### src/rtl/hex_digit_sched.sv
// hex_digit_sched: round-robin arbitrated BCD digit registers with blank mask and blink phase.
// Optional LAMP_TEST_EN adds a lamp_test input that forces every digit to a lit 8.
module hex_digit_sched #(
    parameter int unsigned NDIG      = 6,
    parameter int unsigned BLINK_DIV = 25000000
) (
    input  logic              clk,
    input  logic              reset_n,
    input  logic              req_a,
    input  logic [2:0]        idx_a,
    input  logic [3:0]        val_a,
    input  logic              req_b,
    input  logic [2:0]        idx_b,
    input  logic [3:0]        val_b,
    output logic              ack_a,
    output logic              ack_b,
    output logic              err,
    input  logic              clr,
    input  logic [NDIG-1:0]   blink_en,
`ifdef LAMP_TEST_EN
    input  logic              lamp_test,
`endif
    output logic [4*NDIG-1:0] bcd_out,
    output logic [NDIG-1:0]   blank_out
);
    localparam int unsigned CW = $clog2(BLINK_DIV);

    typedef enum logic [1:0] {IDLE, WRITE, HOLD} state_t;

    state_t               state_q, state_d;
    logic                 last_b_q, last_b_d;
    logic                 win_b_q, win_b_d;
    logic [2:0]           idx_q, idx_d;
    logic [3:0]           val_q, val_d;
    logic                 ack_a_q, ack_a_d, ack_b_q, ack_b_d, err_q, err_d;
    logic [NDIG-1:0][3:0] bcd_q, bcd_d;
    logic [NDIG-1:0]      blank_q, blank_d;
    logic [CW-1:0]        cnt_q;
    logic                 phase_q;
    logic                 grant_b;

    always_comb begin
        grant_b  = req_b && (!req_a || !last_b_q);
        state_d  = state_q;
        last_b_d = last_b_q;
        win_b_d  = win_b_q;
        idx_d    = idx_q;
        val_d    = val_q;
        ack_a_d  = 1'b0;
        ack_b_d  = 1'b0;
        err_d    = 1'b0;
        bcd_d    = bcd_q;
        blank_d  = blank_q;
        case (state_q)
            IDLE: if (req_a || req_b) begin
                state_d = WRITE;
                win_b_d = grant_b;
                idx_d   = grant_b ? idx_b : idx_a;
                val_d   = grant_b ? val_b : val_a;
                if (req_a && req_b) last_b_d = grant_b;
            end
            WRITE: begin
                state_d = HOLD;
                ack_a_d = !win_b_q;
                ack_b_d = win_b_q;
                err_d   = 32'(idx_q) >= NDIG;
                // non-decimal values become a dark digit so the decoder never sees 10..15
                for (int unsigned i = 0; i < NDIG; i++)
                    if (32'(idx_q) == i) begin
                        bcd_d[i]   = (val_q < 4'd10) ? val_q : 4'h0;
                        blank_d[i] = val_q >= 4'd10;
                    end
            end
            default: state_d = IDLE;
        endcase
        if (clr) begin
            bcd_d   = '0;
            blank_d = '1;
        end
    end

    always_ff @(posedge clk or negedge reset_n) begin
        if (!reset_n) begin
            state_q  <= IDLE;
            last_b_q <= 1'b1;
            win_b_q  <= 1'b0;
            idx_q    <= '0;
            val_q    <= '0;
            ack_a_q  <= 1'b0;
            ack_b_q  <= 1'b0;
            err_q    <= 1'b0;
            bcd_q    <= '0;
            blank_q  <= '1;
            cnt_q    <= '0;
            phase_q  <= 1'b0;
        end else begin
            state_q  <= state_d;
            last_b_q <= last_b_d;
            win_b_q  <= win_b_d;
            idx_q    <= idx_d;
            val_q    <= val_d;
            ack_a_q  <= ack_a_d;
            ack_b_q  <= ack_b_d;
            err_q    <= err_d;
            bcd_q    <= bcd_d;
            blank_q  <= blank_d;
            cnt_q    <= (cnt_q == CW'(BLINK_DIV - 1)) ? '0 : cnt_q + 1'b1;
            phase_q  <= phase_q ^ (cnt_q == CW'(BLINK_DIV - 1));
        end
    end

    assign ack_a = ack_a_q;
    assign ack_b = ack_b_q;
    assign err   = err_q;
`ifdef LAMP_TEST_EN
    assign bcd_out   = lamp_test ? {NDIG{4'h8}} : bcd_q;
    assign blank_out = lamp_test ? '0 : blank_q | (blink_en & {NDIG{phase_q}});
`else
    assign bcd_out   = bcd_q;
    assign blank_out = blank_q | (blink_en & {NDIG{phase_q}});
`endif
endmodule

### config.mk
export PLATFORM = asap7
export DESIGN_NAME = hex_digit_sched
export DESIGN_NICKNAME = d
export VERILOG_FILES = /design/src/rtl/hex_digit_sched.sv
export SDC_FILE = /design/constraint.sdc
export NUM_CORES = 1
export LEC_CHECK = 0
export BUFFER_PORTS_ARGS = -buffer_cell BUFx4_ASAP7_75t_R
export CAP_MARGIN = 30
export CORE_ASPECT_RATIO = 0.75
export CORE_MARGIN = 1
export CORE_UTILIZATION = 55
export CORNER = TC
export DETAILED_ROUTE_END_ITERATION = 10
export GPL_TIMING_DRIVEN = 1
export PLACE_DENSITY = 0.79
export RECOVER_POWER = 100
export SYNTH_ARGS = -nofsm -noshare
export SYNTH_HDL_FRONTEND = slang
export SYNTH_SLANG_ARGS = --single-unit
export TNS_END_PERCENT = 5
### constraint.sdc
# times in ps, capacitances in fF
create_clock -name clk -period 855 [get_ports clk]
set_input_delay 42.75 -clock clk [delete_from_list [all_inputs] [get_ports clk]]
set_output_delay 42.75 -clock clk [all_outputs]
set_load 1 [all_outputs]
After elaboration in Yosys (flattened, before gate mapping)
Index checks and enable logic that the tools add are counted.

Add/subtract/negate cells: 1. Magnitude comparators: 3. Eq/ne operators: 8. Mux-type cells: 25. Bitwise gates (word level): 3. Reductions and logical operators: 24.

Operator list (number): $mux 24 (2); $mux 4 (8); $add 25x1->25 const B (1); $eq 25x25->1 const B (1); $mux 25 (1); $reduce_and 2->1 (7); $reduce_bool 2->1 (7); $mux 6 (2); $mux 1 (9); $and 6x6->6 (1); $eq 3x2->1 const B (2); $eq 3x3->1 const B (2); $or 6x6->6 (1); $ge 4x4->1 const B (1); $lt 4x4->1 const B (1); $pmux 2 s2 (1); $eq 3x1->1 const B (1); $ge 3x3->1 const B (1); $logic_not 1->1 (3); $logic_not 3->1 (1); $mux 3 (1); $reduce_and 3->1 (1); $eq 2x1->1 const B (1); $logic_and 1x1->1 (2); other kinds (5) (6).

Bits in registers: 70. Input port bits: 25. Output and inout bits: 33.

Logic depth before layout (Yosys ltp)
Gate-level depths: netlist of the first run.

Depth in word-level cells: 5. Depth in mapped cells: 5. Gate-level depth less buffers: 4.

Least setup slack after synthesis of the first run
OpenSTA, ideal clock, no wires.

Path kind: register to register. From: register cnt_q[0]. To: register cnt_q[23]. Setup time: 18.9 ps. Data arrival time: 281.1 ps. Path slack: 555.0 ps. Cell stages (with the launch flop): 6. Buffers on the path: 1. Clock period less this slack: 300.0 ps. Cell sequence: DFFASRHQNx1 > OR5x1 > OR4x1 > BUFx3 > OR4x1 > XOR2x2.

Cells in the longest elaborated chain, start to end: 2. Elaborated cells between the ends (all ways): 3.

RTL lines: start: declaration (line 38) `logic [CW-1:0] cnt_q;`; start signal: assignment (line 107) `cnt_q <= (cnt_q == CW'(BLINK_DIV - 1)) ? '0 : cnt_q + 1'b1;`; $add 25x1->25 / $eq 25x25->1 (equally long branches) (line 107); $mux 25 (*) (line 107).

Every way passes the cells marked *; elsewhere a longest branch is shown, timed or not. A chain may end at the register's enable or synchronous reset.

Final worst setup path of the first run
Ends and elaborated chain as after synthesis.

==> results of run 1 <==
area by class of cell:
cell class,instances,area [um2]
sequential,70,26.5
tap,60,1.75
multi-input combinational,192,20.8
tie,70,3.06
inverter,53,2.32
clock buffer,14,1.72
timing repair buffer,57,5.79
fill,460,27.7
logic make-up (layout without fill, tap and decap cells):
logic type | Yosys count | in the layout | synth area share
AOI/OAI and AO/OA | 76 | 76 | 0.180
xor gates and xnor gates | 12 | 12 | 0.0381
buffers and inverters | 68 | 124 | 0.0688
DFF | 70 | 70 | 0.521
other | 1 | 70 | 0.000860
and+or+nand+nor | 104 | 104 | 0.191
Yosys cell counts, drive strengths merged:
| library cell | instances |
|---|---|
| AND2 | 5 |
| AND3 | 9 |
| AND5 | 6 |
| AO21 | 7 |
| AO22 | 6 |
| AO32 | 1 |
| AOI21 | 9 |
| AOI211 | 7 |
| AOI221 | 1 |
| BUF | 15 |
| DFFASRHQN | 70 |
| INV | 53 |
| NAND2 | 5 |
| NOR2 | 10 |
| NOR3 | 1 |
| OA21 | 6 |
| OA211 | 10 |
| OAI21 | 29 |
| OR2 | 7 |
| OR3 | 41 |
| OR4 | 15 |
| OR5 | 5 |
| TIEHI | 1 |
| XNOR2 | 3 |
| XOR2 | 9 |
worst max-delay path: cells and delay by family (launching register included):
kind          cells  cell delay [ps]
flops             1               81
simple gates      3              190
xor+xnor          1               37
power by group through the flow:
stage                     clock network (uW)  registers (uW)  logic [uW]
after floorplan                            0             113        68.8
after global placement                     0             119        89.7
after detailed placement                   0             120        91.2
after CTS                               68.0             118        91.5
after global routing                    70.3             119        96.1
final                                   67.5             118        90.8
per-layer routing:
metal | track usage | up-vias
M7 | 0 | -
M6 | 0 | 0
M5 | 0.0166 | 0
M4 | 0.0386 | 32
M3 | 0.158 | 257
M2 | 0.224 | 1970
M1 | - | 1315
registers in the layout (all words and copies together) (netlist names):
signal    cells
last_b_q      1
phase_q       1
idx_q         3
cnt_q        25
ack_a         1
state_q       2
ack_b         1
win_b_q       1
val_q         4
blank_q       6
err           1
bcd_out      24
path summary, 6_finish.rpt:
check	slack [ps]	start	end	cells after the start
max in group asynchronous	680	reset_n	blank_q[1]	1
min reg2reg	59	val_q[0]	val_q[0]	1
min in group asynchronous	38	reset_n	cnt_q[3]	1
max	529	cnt_q[0]	cnt_q[23]	4
min	10	val_a[0]	val_q[0]	3
max reg2reg	529	cnt_q[0]	cnt_q[23]	4
through the flow:
step	cell area (um2)	total power [uW]
2_1_floorplan	53.9	181
3_3_place_gp	60.3	209
3_5_place_dp	60.3	211
4_1_cts	62.0	277
5_1_grt	62.0	286
6_report	62.0	276
cell usage in the layout, fill, tap and decap left out, types with 3 or more instances in the layout:
master,netlist,final
AOI21x1,9,9
NOR2x1,10,10
AND2x2,5,5
BUFx8,0,3
XOR2x2,9,9
INVx1,53,53
OR4x1,15,15
AO22x1,6,6
DFFASRHQNx1,70,70
BUFx4,0,65
OA21x2,6,6
NAND2x1,5,5
AO21x1,7,7
OAI21x1,29,29
OR2x2,7,7
AND5x1,6,6
OR5x1,5,5
OR3x1,41,41
AOI211x1,7,7
AND3x1,9,9
OA211x2,10,10
TIEHIx1,1,70
==> summary.md, run 1 <==
| Metric | Value |
|---|---|
| Post-Place Worst Slack | 536 ps |
| Max Transition Viols Final | 58 |
| PD cells | 4460 nW/um2 |
| Global-route wire length before repair | 1.54 mm |
| Final hold slack | 9.81 ps |
| Finished Core Util | 0.691 |
| Clock Tree Root | BUFx4 |
| Worst EP arrival | 370 ps |
| Resize count post-CTS | 0 |
| Total die area | 135 um2 |
| Sequential-to-total area share from yosys stat | 0.521 |
| WP data required | 900 ps |
| Seq pwr share | 0.427 |
| Setup-failing EPs final | 0 |
| Initial Util | 0.567 |
| Post-route insts no fill | 516 |
| Sw Share | 0.350 |
| I/O Pins | 58 |
| M3 wire len | 436 um |
| RSZ-0062 raised after global routing | false |
| Crit share post-route | 0.381 |
| FP Rows | 30 |
| Routed len/inst | 1.80 um |
| Yosys cell types | 28 |
| M4 Wirelength | 120 um |
| H-Tree Depth | 3 |
| Synth warnings | 1 |
| Inst Count DP | 502 |
| TritonCTS clock tree | done |
| Critical Path Sink Type | flip-flop |
| Post-DP HPWL | 686 um |
| Area share of the largest cell type after synthesis | 0.521 |
| Flops & latches, synth | 70 |
| Vias in the first global route | 3,174 |
| Mapped Avg Cell Area | 0.154 um2 |
| Hold_buf cts | 0 |
| N_diodes | 0 |
| Failing checks | slew limit |
| Mapped Cells | 331 |
| Global route overflow | 0 |
| Drt first-iter violations | 67 |
| Lkg Pwr | 0.0446 uW |
| Startpoint Class | flip-flop |
| Setup CP Type | flip-flop to flip-flop |
| Final setup TNS | 0 ps |
| Post-synth top area cell | DFFASRHQNx1 |
| Slew HR | -0.0225 |
| Routed WL | 927 um |
| Worst skew pair latency | 63 ps |
| Net Switching | 96.8 uW |
| Crit path top cell by count | OR4x1 |
| Status | complete, but fails checks |
| Area growth, synth to finish | 21.8% |
| CTS Buf Count | 9 |
| CP cell instances | OR5x1 -> OR4x1 -> OR4x1 -> XOR2x2 |
| Crit Path Max Fanout | 8 |
| Nets@finish | 478 |
| Critical path's slowest cell | DFFASRHQNx1 |
| Avg Vias per Cell | 6.93 |
| Antenna Nets Post-Route | 0 |
| Floorplan die width | 13.1 um |
| Area contributors post-synth | DFFASRHQNx1, OR3x1, OAI21x1 |
| Clock power frac | 0.245 |
| Top layer in use | M5 |
| Shortest period the worst path allows | 326 ps |
| Max IR drop VDD | 1.75 mV |
| I/O Buffers | 57 |
| Synthesized area | 50.9 um2 |
| CTS max path bufs | 2 |
| Setup repair bufs after CTS | 0 |
| Fraction of layout instances using a drive strength above 1 | 0.241 |
| Hold WC Path Type | input pin to flip-flop |
| Global-route usage over all layers | 0.0881 |
| Placeable Area | 89.7 um2 |
| TritonRoute pass-1 iters | 4 |
| Wl on M2 | 355 um |
| RePlAce Congestion | 0.557 |
| Worst setup margin | 529 ps |
| CP peak stage delay | 81 ps |
| FMAX | 3.07 GHz |
| Pint | 179 uW |
| Worst slew pin tran | 327 ps |
| Clock Skews | 4.16 ps |
| DR DRC count | 0 |
| Largest net degree at the start of global routing | 71 |
| Max-cap violations | 0 |
| Fin. Hold Viols | 0 |
| Worst-path clk slew | 21 ps |
| Chip height | 10.3 um |
| Combinational Power Share | 0.329 |
| Total number of vias | 3,574 |
| # clock sinks | 70 |
Power figures use the tool's default switching activity.
==> run 2: changes to the inputs <==
Settings changed: ABC_AREA set to 1, CORE_UTILIZATION 55 to 53, PLACE_DENSITY 0.79 to 0.78.
Clock period 855 ps to 275 ps, I/O delays scaled along.
==> summary.md, run 2 <==
| Metric | Value |
|---|---|
| Post-DP HPWL | 802 um (was 686 um) |
| Nets@finish | 606 (was 478) |
| Worst slew pin tran | 223 ps (was 327 ps) |
| FMAX | 3.84 GHz (was 3.07 GHz) |
| Synthesized area | 58.3 um2 (was 50.9 um2) |
| Setup-failing EPs final | 0 (unchanged) |
| Yosys cell types | 29 (was 28) |
| Routed WL | 1.06 mm (was 927 um) |
| Sw Share | 0.349 (was 0.350) |
| Placeable Area | 107 um2 (was 89.7 um2) |
| Fraction of layout instances using a drive strength above 1 | 0.256 (was 0.241) |
| Drt first-iter violations | 102 (was 67) |
| RSZ-0062 raised after global routing | false (unchanged) |
| Final setup TNS | 0 ps (unchanged) |
| Global route overflow | 0 (unchanged) |
| WP data required | 320 ps (was 900 ps) |
| Flops & latches, synth | 70 (unchanged) |
| Worst EP arrival | 306 ps (was 370 ps) |
| Max Transition Viols Final | 0 (was 58) |
| TritonRoute pass-1 iters | 4 (unchanged) |
| Mapped Avg Cell Area | 0.138 um2 (was 0.154 um2) |
| Fin. Hold Viols | 0 (unchanged) |
| Area share of the largest cell type after synthesis | 0.455 (was 0.521) |
| Chip height | 11.1 um (was 10.3 um) |
| Worst-path clk slew | 24 ps (was 21 ps) |
| Commonest cells after routing, fill and taps aside | NOR2x1, DFFASRHQNx1, TIEHIx1 (was DFFASRHQNx1, TIEHIx1, BUFx4) |
| Max reg flops | 25 (unchanged) |
| Initial Util | 0.543 (was 0.567) |
| Mapped Cells | 424 (was 331) |
| Total number of vias | 3,909 (was 3,574) |
| Post-synth top area cell | DFFASRHQNx1 (unchanged) |
| Status | complete, no violations (was complete, but fails checks) |
| Clock power frac | 0.222 (was 0.245) |
| Pint | 630 uW (was 179 uW) |
| Total die area | 156 um2 (was 135 um2) |
| Slew HR | 0.302 (was -0.0225) |
| Hold WC Path Type | input pin to flip-flop (unchanged) |
| Fin area | 71.8 um2 (was 62.0 um2) |
| Floorplan die width | 14.1 um (was 13.1 um) |
| Critical Path Sink Type | flip-flop (unchanged) |
| Lkg Pwr | 0.0511 uW (was 0.0446 uW) |
| Avg Vias per Cell | 6.00 (was 6.93) |
| I/O Pins | 58 (unchanged) |
| Largest net degree at the start of global routing | 50 (was 71) |
| Seq pwr share | 0.399 (was 0.427) |
| I/O Buffers | 57 (unchanged) |
| DP Area | 68.2 um2 (was 60.3 um2) |
| FP Rows | 33 (was 30) |
| Most common cell after layout, fill and taps aside | NOR2x1 |
| Reg with most FFs | cnt_q (unchanged) |
| N_diodes | 0 (unchanged) |
| H-Tree Depth | 3 (unchanged) |
| Post-synth top cells | NOR2x1, DFFASRHQNx1, INVx1, AO21x1, NAND2x1 (was DFFASRHQNx1, INVx1, OR3x1, OAI21x1, OR4x1) |
| CTS max path bufs | 2 (unchanged) |
| Most common cell in the synthesized netlist | NOR2x1 (was DFFASRHQNx1) |
| PD cells | 13,500 nW/um2 (was 4460 nW/um2) |
| Async SR Flop Fraction | 1.00 (unchanged) |
| Crit share post-route | 0.947 (was 0.381) |
| Clock Tree Root | BUFx4 (unchanged) |
| Resize count post-CTS | 0 (unchanged) |
| Routed len/inst | 1.63 um (was 1.80 um) |
| Area growth, synth to finish | 23.1% (was 21.8%) |
| Global-route wire length before repair | 1.77 mm (was 1.54 mm) |
| Layout fillers | 555 (was 460) |
| Vias in the first global route | 3,719 (was 3,174) |
| Max-cap violations | 0 (unchanged) |
| Net Switching | 338 uW (was 96.8 uW) |
| Ys flop type | DFFASRHQNx1 (unchanged) |
| TritonCTS clock tree | done (unchanged) |
| RePlAce Congestion | 0.575 (was 0.557) |
| Max IR drop VDD | 4.29 mV (was 1.75 mV) |
| Crit Path Max Fanout | 10 (was 8) |
| Clock Skews | 4.45 ps (was 4.16 ps) |
| Worst skew pair latency | 64 ps (was 63 ps) |
| Shortest period the worst path allows | 260 ps (was 326 ps) |
| Startpoint Class | flip-flop (unchanged) |
| Combinational Power Share | 0.379 (was 0.329) |
| Sequential-to-total area share from yosys stat | 0.455 (was 0.521) |
| CTS Buf Count | 9 (unchanged) |
| Setup repair bufs after CTS | 0 (unchanged) |
| Setup CP Type | flip-flop to flip-flop (unchanged) |
| Synth warnings | 1 (unchanged) |
| DR DRC count | 0 (unchanged) |
| # clock sinks | 70 (unchanged) |
| Antenna Nets Post-Route | 0 (unchanged) |
| Area contributors post-synth | DFFASRHQNx1, NOR2x1, AO21x1 (was DFFASRHQNx1, OR3x1, OAI21x1) |
| Global-route usage over all layers | 0.0888 (was 0.0881) |
| Hold_buf cts | 28 (was 0) |
-- run 2: worst max-delay path, cell delays in order (launching register included) --
cell and delay [ps]:
DFFASRHQNx1 65, INVx1 14, NAND2x1 33, NOR2x1 33, AO21x1 57, NOR2x1 19, AO21x1 19
-- run 2: worst paths after layout --
check	start	end	slack [ps]	depth (start not counted)
worst min register to register	win_b_q	ack_b	59	1
worst max register to register	state_q[0]	blank_q[0]	15	6
max in group asynchronous	reset_n	bcd_out[3]	143	6
worst min-delay path	val_a[2]	val_q[2]	7	5
worst max-delay path	state_q[0]	blank_q[0]	15	6
min in group asynchronous	reset_n	blank_q[0]	10	5
-- run 2: stage by stage --
| stage | util | std cells | hold WS, ps | setup WS [ps] | total power, uW |
|---|---|---|---|---|---|
| global route | 0.669 | 652 | 5.01 | 8.29 | 1000 |
| global placement | 0.636 | 608 | 45.6 | 23.7 | 730 |
| detailed placement | 0.636 | 608 | 44.9 | 15.7 | 736 |
| finish | 0.669 | 652 | 6.57 | 14.6 | 967 |
| floorplan | - | 493 | -12.9 | 37.7 | 614 |
| CTS | 0.672 | 652 | 6.35 | 19.6 | 972 |
-- run 2: power by group through the flow --
stage | Sequential [uW] | Clock (uW) | Combinational [uW]
final | 386 | 215 | 366
after global routing | 390 | 226 | 385
after CTS | 386 | 217 | 369
after detailed placement | 393 | 0 | 342
after global placement | 392 | 0 | 338
after floorplan | 384 | 0 | 230
-- run 2: kinds of logic (layout without fill, tap and decap cells) --
logic type,count (synthesis),count (layout),share of synthesized area
compound gates,81,81,0.139
xor+xnor,13,13,0.0365
buf+inv,89,182,0.0815
flops,70,70,0.455
other cells,1,70,0.000750
simple gates,170,170,0.287
-- run 2: cell type report --
type | instances | area (um2) | share of cell area
multi-input combinational | 264 | 26.7 | 0.372
tie | 70 | 3.06 | 0.0426
sequential | 70 | 26.5 | 0.370
timing repair buffer | 91 | 8.37 | 0.117
tap | 66 | 1.92 | 0.0268
clock inverter | 4 | 0.335 | 0.00467
inverter | 75 | 3.37 | 0.0469
clock buffer | 12 | 1.47 | 0.0205
-- run 2: per-layer routing --
metal / up-vias / GRT usage / wire length [um]
M6: 0 / 0 / 0
M1: 1532 / - / -
M4: 35 / 0.0214 / 123
M2: 2094 / 0.231 / 433
M7: - / 0 / 0
M3: 246 / 0.156 / 472
M5: 2 / 0.0313 / 35
==> run 3: changes to the inputs <==
Settings changed: CELL_PAD_IN_SITES_DETAIL_PLACEMENT set to 0, CELL_PAD_IN_SITES_GLOBAL_PLACEMENT set to 2, CORE_UTILIZATION 53 to 35, CTS_CLUSTER_SIZE set to 28, PLACE_DENSITY 0.78 to unset, PLACE_DENSITY_LB_ADDON set to 0.1.
==> summary.md, run 3 (synthesized netlist as in run 2, its figures left out) <==
| Metric | Value |
|---|---|
| Status | complete, no violations (unchanged) |
| Hold WC Path Type | input pin to flip-flop (unchanged) |
| Lkg Pwr | 0.0521 uW (was 0.0511 uW) |
| Global-route wire length before repair | 1.88 mm (was 1.77 mm) |
| WP data required | 332 ps (was 320 ps) |
| Slew HR | 0.361 (was 0.302) |
| Drt first-iter violations | 56 (was 102) |
| FF-to-FF path depth | 7 (was 6) |
| Largest net degree at the start of global routing | 44 (was 50) |
| Delay-heaviest family, CP | simple AND/OR/NAND/NOR gates (unchanged) |
| Placeable Area | 164 um2 (was 107 um2) |
| Reg with most FFs | cnt_q (unchanged) |
| Antenna Nets Post-Route | 0 (unchanged) |
| H-Tree Depth | 3 (unchanged) |
| PD cells | 13,500 nW/um2 (about the same) |
| FMAX | 3.81 GHz (was 3.84 GHz) |
| Inst Count DP | 631 (was 608) |
| DP Area | 69.3 um2 (was 68.2 um2) |
| RSZ-0062 raised after global routing | false (unchanged) |
| CP peak stage delay | 88 ps (was 65 ps) |
| Nets@finish | 611 (was 606) |
| Initial Util | 0.355 (was 0.543) |
| Crit share post-route | 0.955 (was 0.947) |
| Max-cap violations | 0 (unchanged) |
| Post-route insts no fill | 673 (was 652) |
| Area growth, synth to finish | 25.0% (was 23.1%) |
| I/O Buffers | 57 (unchanged) |
| Critical R2R Launch | cnt_q[7] (was state_q[0]) |
| Net Switching | 338 uW (about the same) |
| Total power | 983 uW (was 967 uW) |
| Most common cell after layout, fill and taps aside | NOR2x1 (unchanged) |
| Clock power frac | 0.230 (was 0.222) |
| Final setup TNS | 0 ps (unchanged) |
| Worst path depth | 7 (was 6) |
| Crit path from | cnt_q[7] (was state_q[0]) |
| Shortest period the worst path allows | 263 ps (was 260 ps) |
| Worst slew pin tran | 204 ps (was 223 ps) |
| # clock sinks | 70 (unchanged) |
| Clock Tree Root | BUFx4 (unchanged) |
| Setup-failing EPs final | 0 (unchanged) |
| Worst skew pair latency | 64 ps (about the same) |
| Floorplan die width | 16.9 um (was 14.1 um) |
| Sw Share | 0.344 (was 0.349) |
| Global route overflow | 0 (unchanged) |
| Pint | 645 uW (was 630 uW) |
| Critical path's slowest cell | DFFASRHQNx1 (unchanged) |
| Worst EP arrival | 320 ps (was 306 ps) |
| Routed len/inst | 1.71 um (was 1.63 um) |
| Routed WL | 1.15 mm (was 1.06 mm) |
| Global-route usage over all layers | 0.0670 (was 0.0888) |
| FP Rows | 41 (was 33) |
| Vias in the first global route | 3,694 (was 3,719) |
| R2R setup slack | 12 ps (was 15 ps) |
| Fin. Hold Viols | 0 (unchanged) |
| CTS max path bufs | 2 (unchanged) |
| Chip height | 13.2 um (was 11.1 um) |
| Startpoint Class | flip-flop (unchanged) |
| CP cell instances | NOR2x1 -> NAND2x1 -> NOR2x1 -> NAND2x2 -> NOR2x1 -> NAND2x1 -> AOI21x1 (was INVx1 -> NAND2x1 -> NOR2x1 -> AO21x1 -> NOR2x1 -> AO21x1) |
| I/O Pins | 58 (unchanged) |
| N_diodes | 0 (unchanged) |
| Fraction of layout instances using a drive strength above 1 | 0.262 (was 0.256) |
| Avg Vias per Cell | 5.72 (was 6.00) |
| RePlAce Congestion | 0.555 (was 0.575) |
| Seq pwr share | 0.389 (was 0.399) |
| Max reg flops | 25 (unchanged) |
| Total number of vias | 3,848 (was 3,909) |
| Crit path top cell by count | NOR2x1 |
| Max IR drop VDD | 4.28 mV (was 4.29 mV) |
| Crit Path Max Fanout | 6 (was 10) |
| Final hold slack | 6.38 ps (was 6.57 ps) |
| CTS Buf Count | 9 (unchanged) |
| Max Transition Viols Final | 0 (unchanged) |
| Critical Path Sink Type | flip-flop (unchanged) |
| Reg-to-reg endpoint | cnt_q[24] (was blank_q[0]) |
| DR DRC count | 0 (unchanged) |
| Worst-path clk slew | 25 ps (was 24 ps) |
| Fin area | 72.9 um2 (was 71.8 um2) |
| CP Buf/Inv Count | 0 (was 1) |
| Post-DP HPWL | 879 um (was 802 um) |
| Setup repair bufs after CTS | 0 (unchanged) |
| Clock Skews | 4.61 ps (was 4.45 ps) |
| Combinational Power Share | 0.381 (was 0.379) |
| TritonRoute pass-1 iters | 3 (was 4) |
| TritonCTS clock tree | done (unchanged) |
| Critical Path End | cnt_q[24] (was blank_q[0]) |
| Total die area | 223 um2 (was 156 um2) |
| Setup CP Type | flip-flop to flip-flop (unchanged) |
| Commonest cells after routing, fill and taps aside | NOR2x1, INVx1, DFFASRHQNx1, TIEHIx1, BUFx4 (was NOR2x1, DFFASRHQNx1, TIEHIx1) |
-- run 3: cell types whose count changed in the layout (fill, tap and decap cells not counted), sizes merged --
| cell | delta |
|---|---|
| INV | -1 |
| BUF | +6 |
-- run 3: tightest hold or removal path: cells and delay by family --
family | cells | cell delay (ps)
AO/OA/AOI/OAI | 2 | 26
buffers and inverters | 3 | 46
-- run 3: routing by layer --
metal / track usage / vias to the layer above / wire length (um)
M3: 0.109 / 140 / 480
M2: 0.178 / 2130 / 563
M1: - / 1542 / -
M4: 0.0274 / 36 / 79
M5: 0.0191 / 0 / 28
M7: 0 / - / 0
M6: 0 / 0 / 0
-- run 3: area by class of cell --
type                       count  area, um2
inverter                      75       3.35
multi-input combinational    264       26.9
tap                           82       2.39
clock inverter                 3      0.277
fill                         894       91.5
tie                           70       3.06
timing repair buffer          96       8.79
clock buffer                  13       1.60
sequential                    70       26.5
-- run 3: repair_timing --
action | 4_1_cts | 5_1_grt
gates resized for setup | 0 | 0
hold endpoints to repair | 55 | 0
hold buffers | 26 | 0
-- run 3: how the worst min path moves through the flow --
stage             start          to  slack, ps  cells after the start
3_3_place_gp    reset_n   cnt_q[16]         44                      1
3_5_place_dp    reset_n   cnt_q[16]         41                      1
6_report       val_a[2]    val_q[2]          6                      5
4_1_cts         reset_n  blank_q[0]        0.4                      4
5_1_grt        val_a[1]    val_q[1]          2                      5
2_1_floorplan   reset_n  blank_q[0]        -13                      0
-- run 3: stage by stage --
step                      utilization  worst slack, ps
after floorplan                     -             37.7
after global placement          0.421             22.2
after detailed placement        0.421             16.6
after CTS                       0.444             15.7
after global routing            0.443             3.27
final                           0.443             12.5
-- run 3: power groups by stage --
stage	sequential (uW)	combinational, uW	clock [uW]
after global routing	387	398	242
after global placement	390	355	0
final	382	375	226
after floorplan	384	230	0
after CTS	384	382	232
after detailed placement	391	357	0
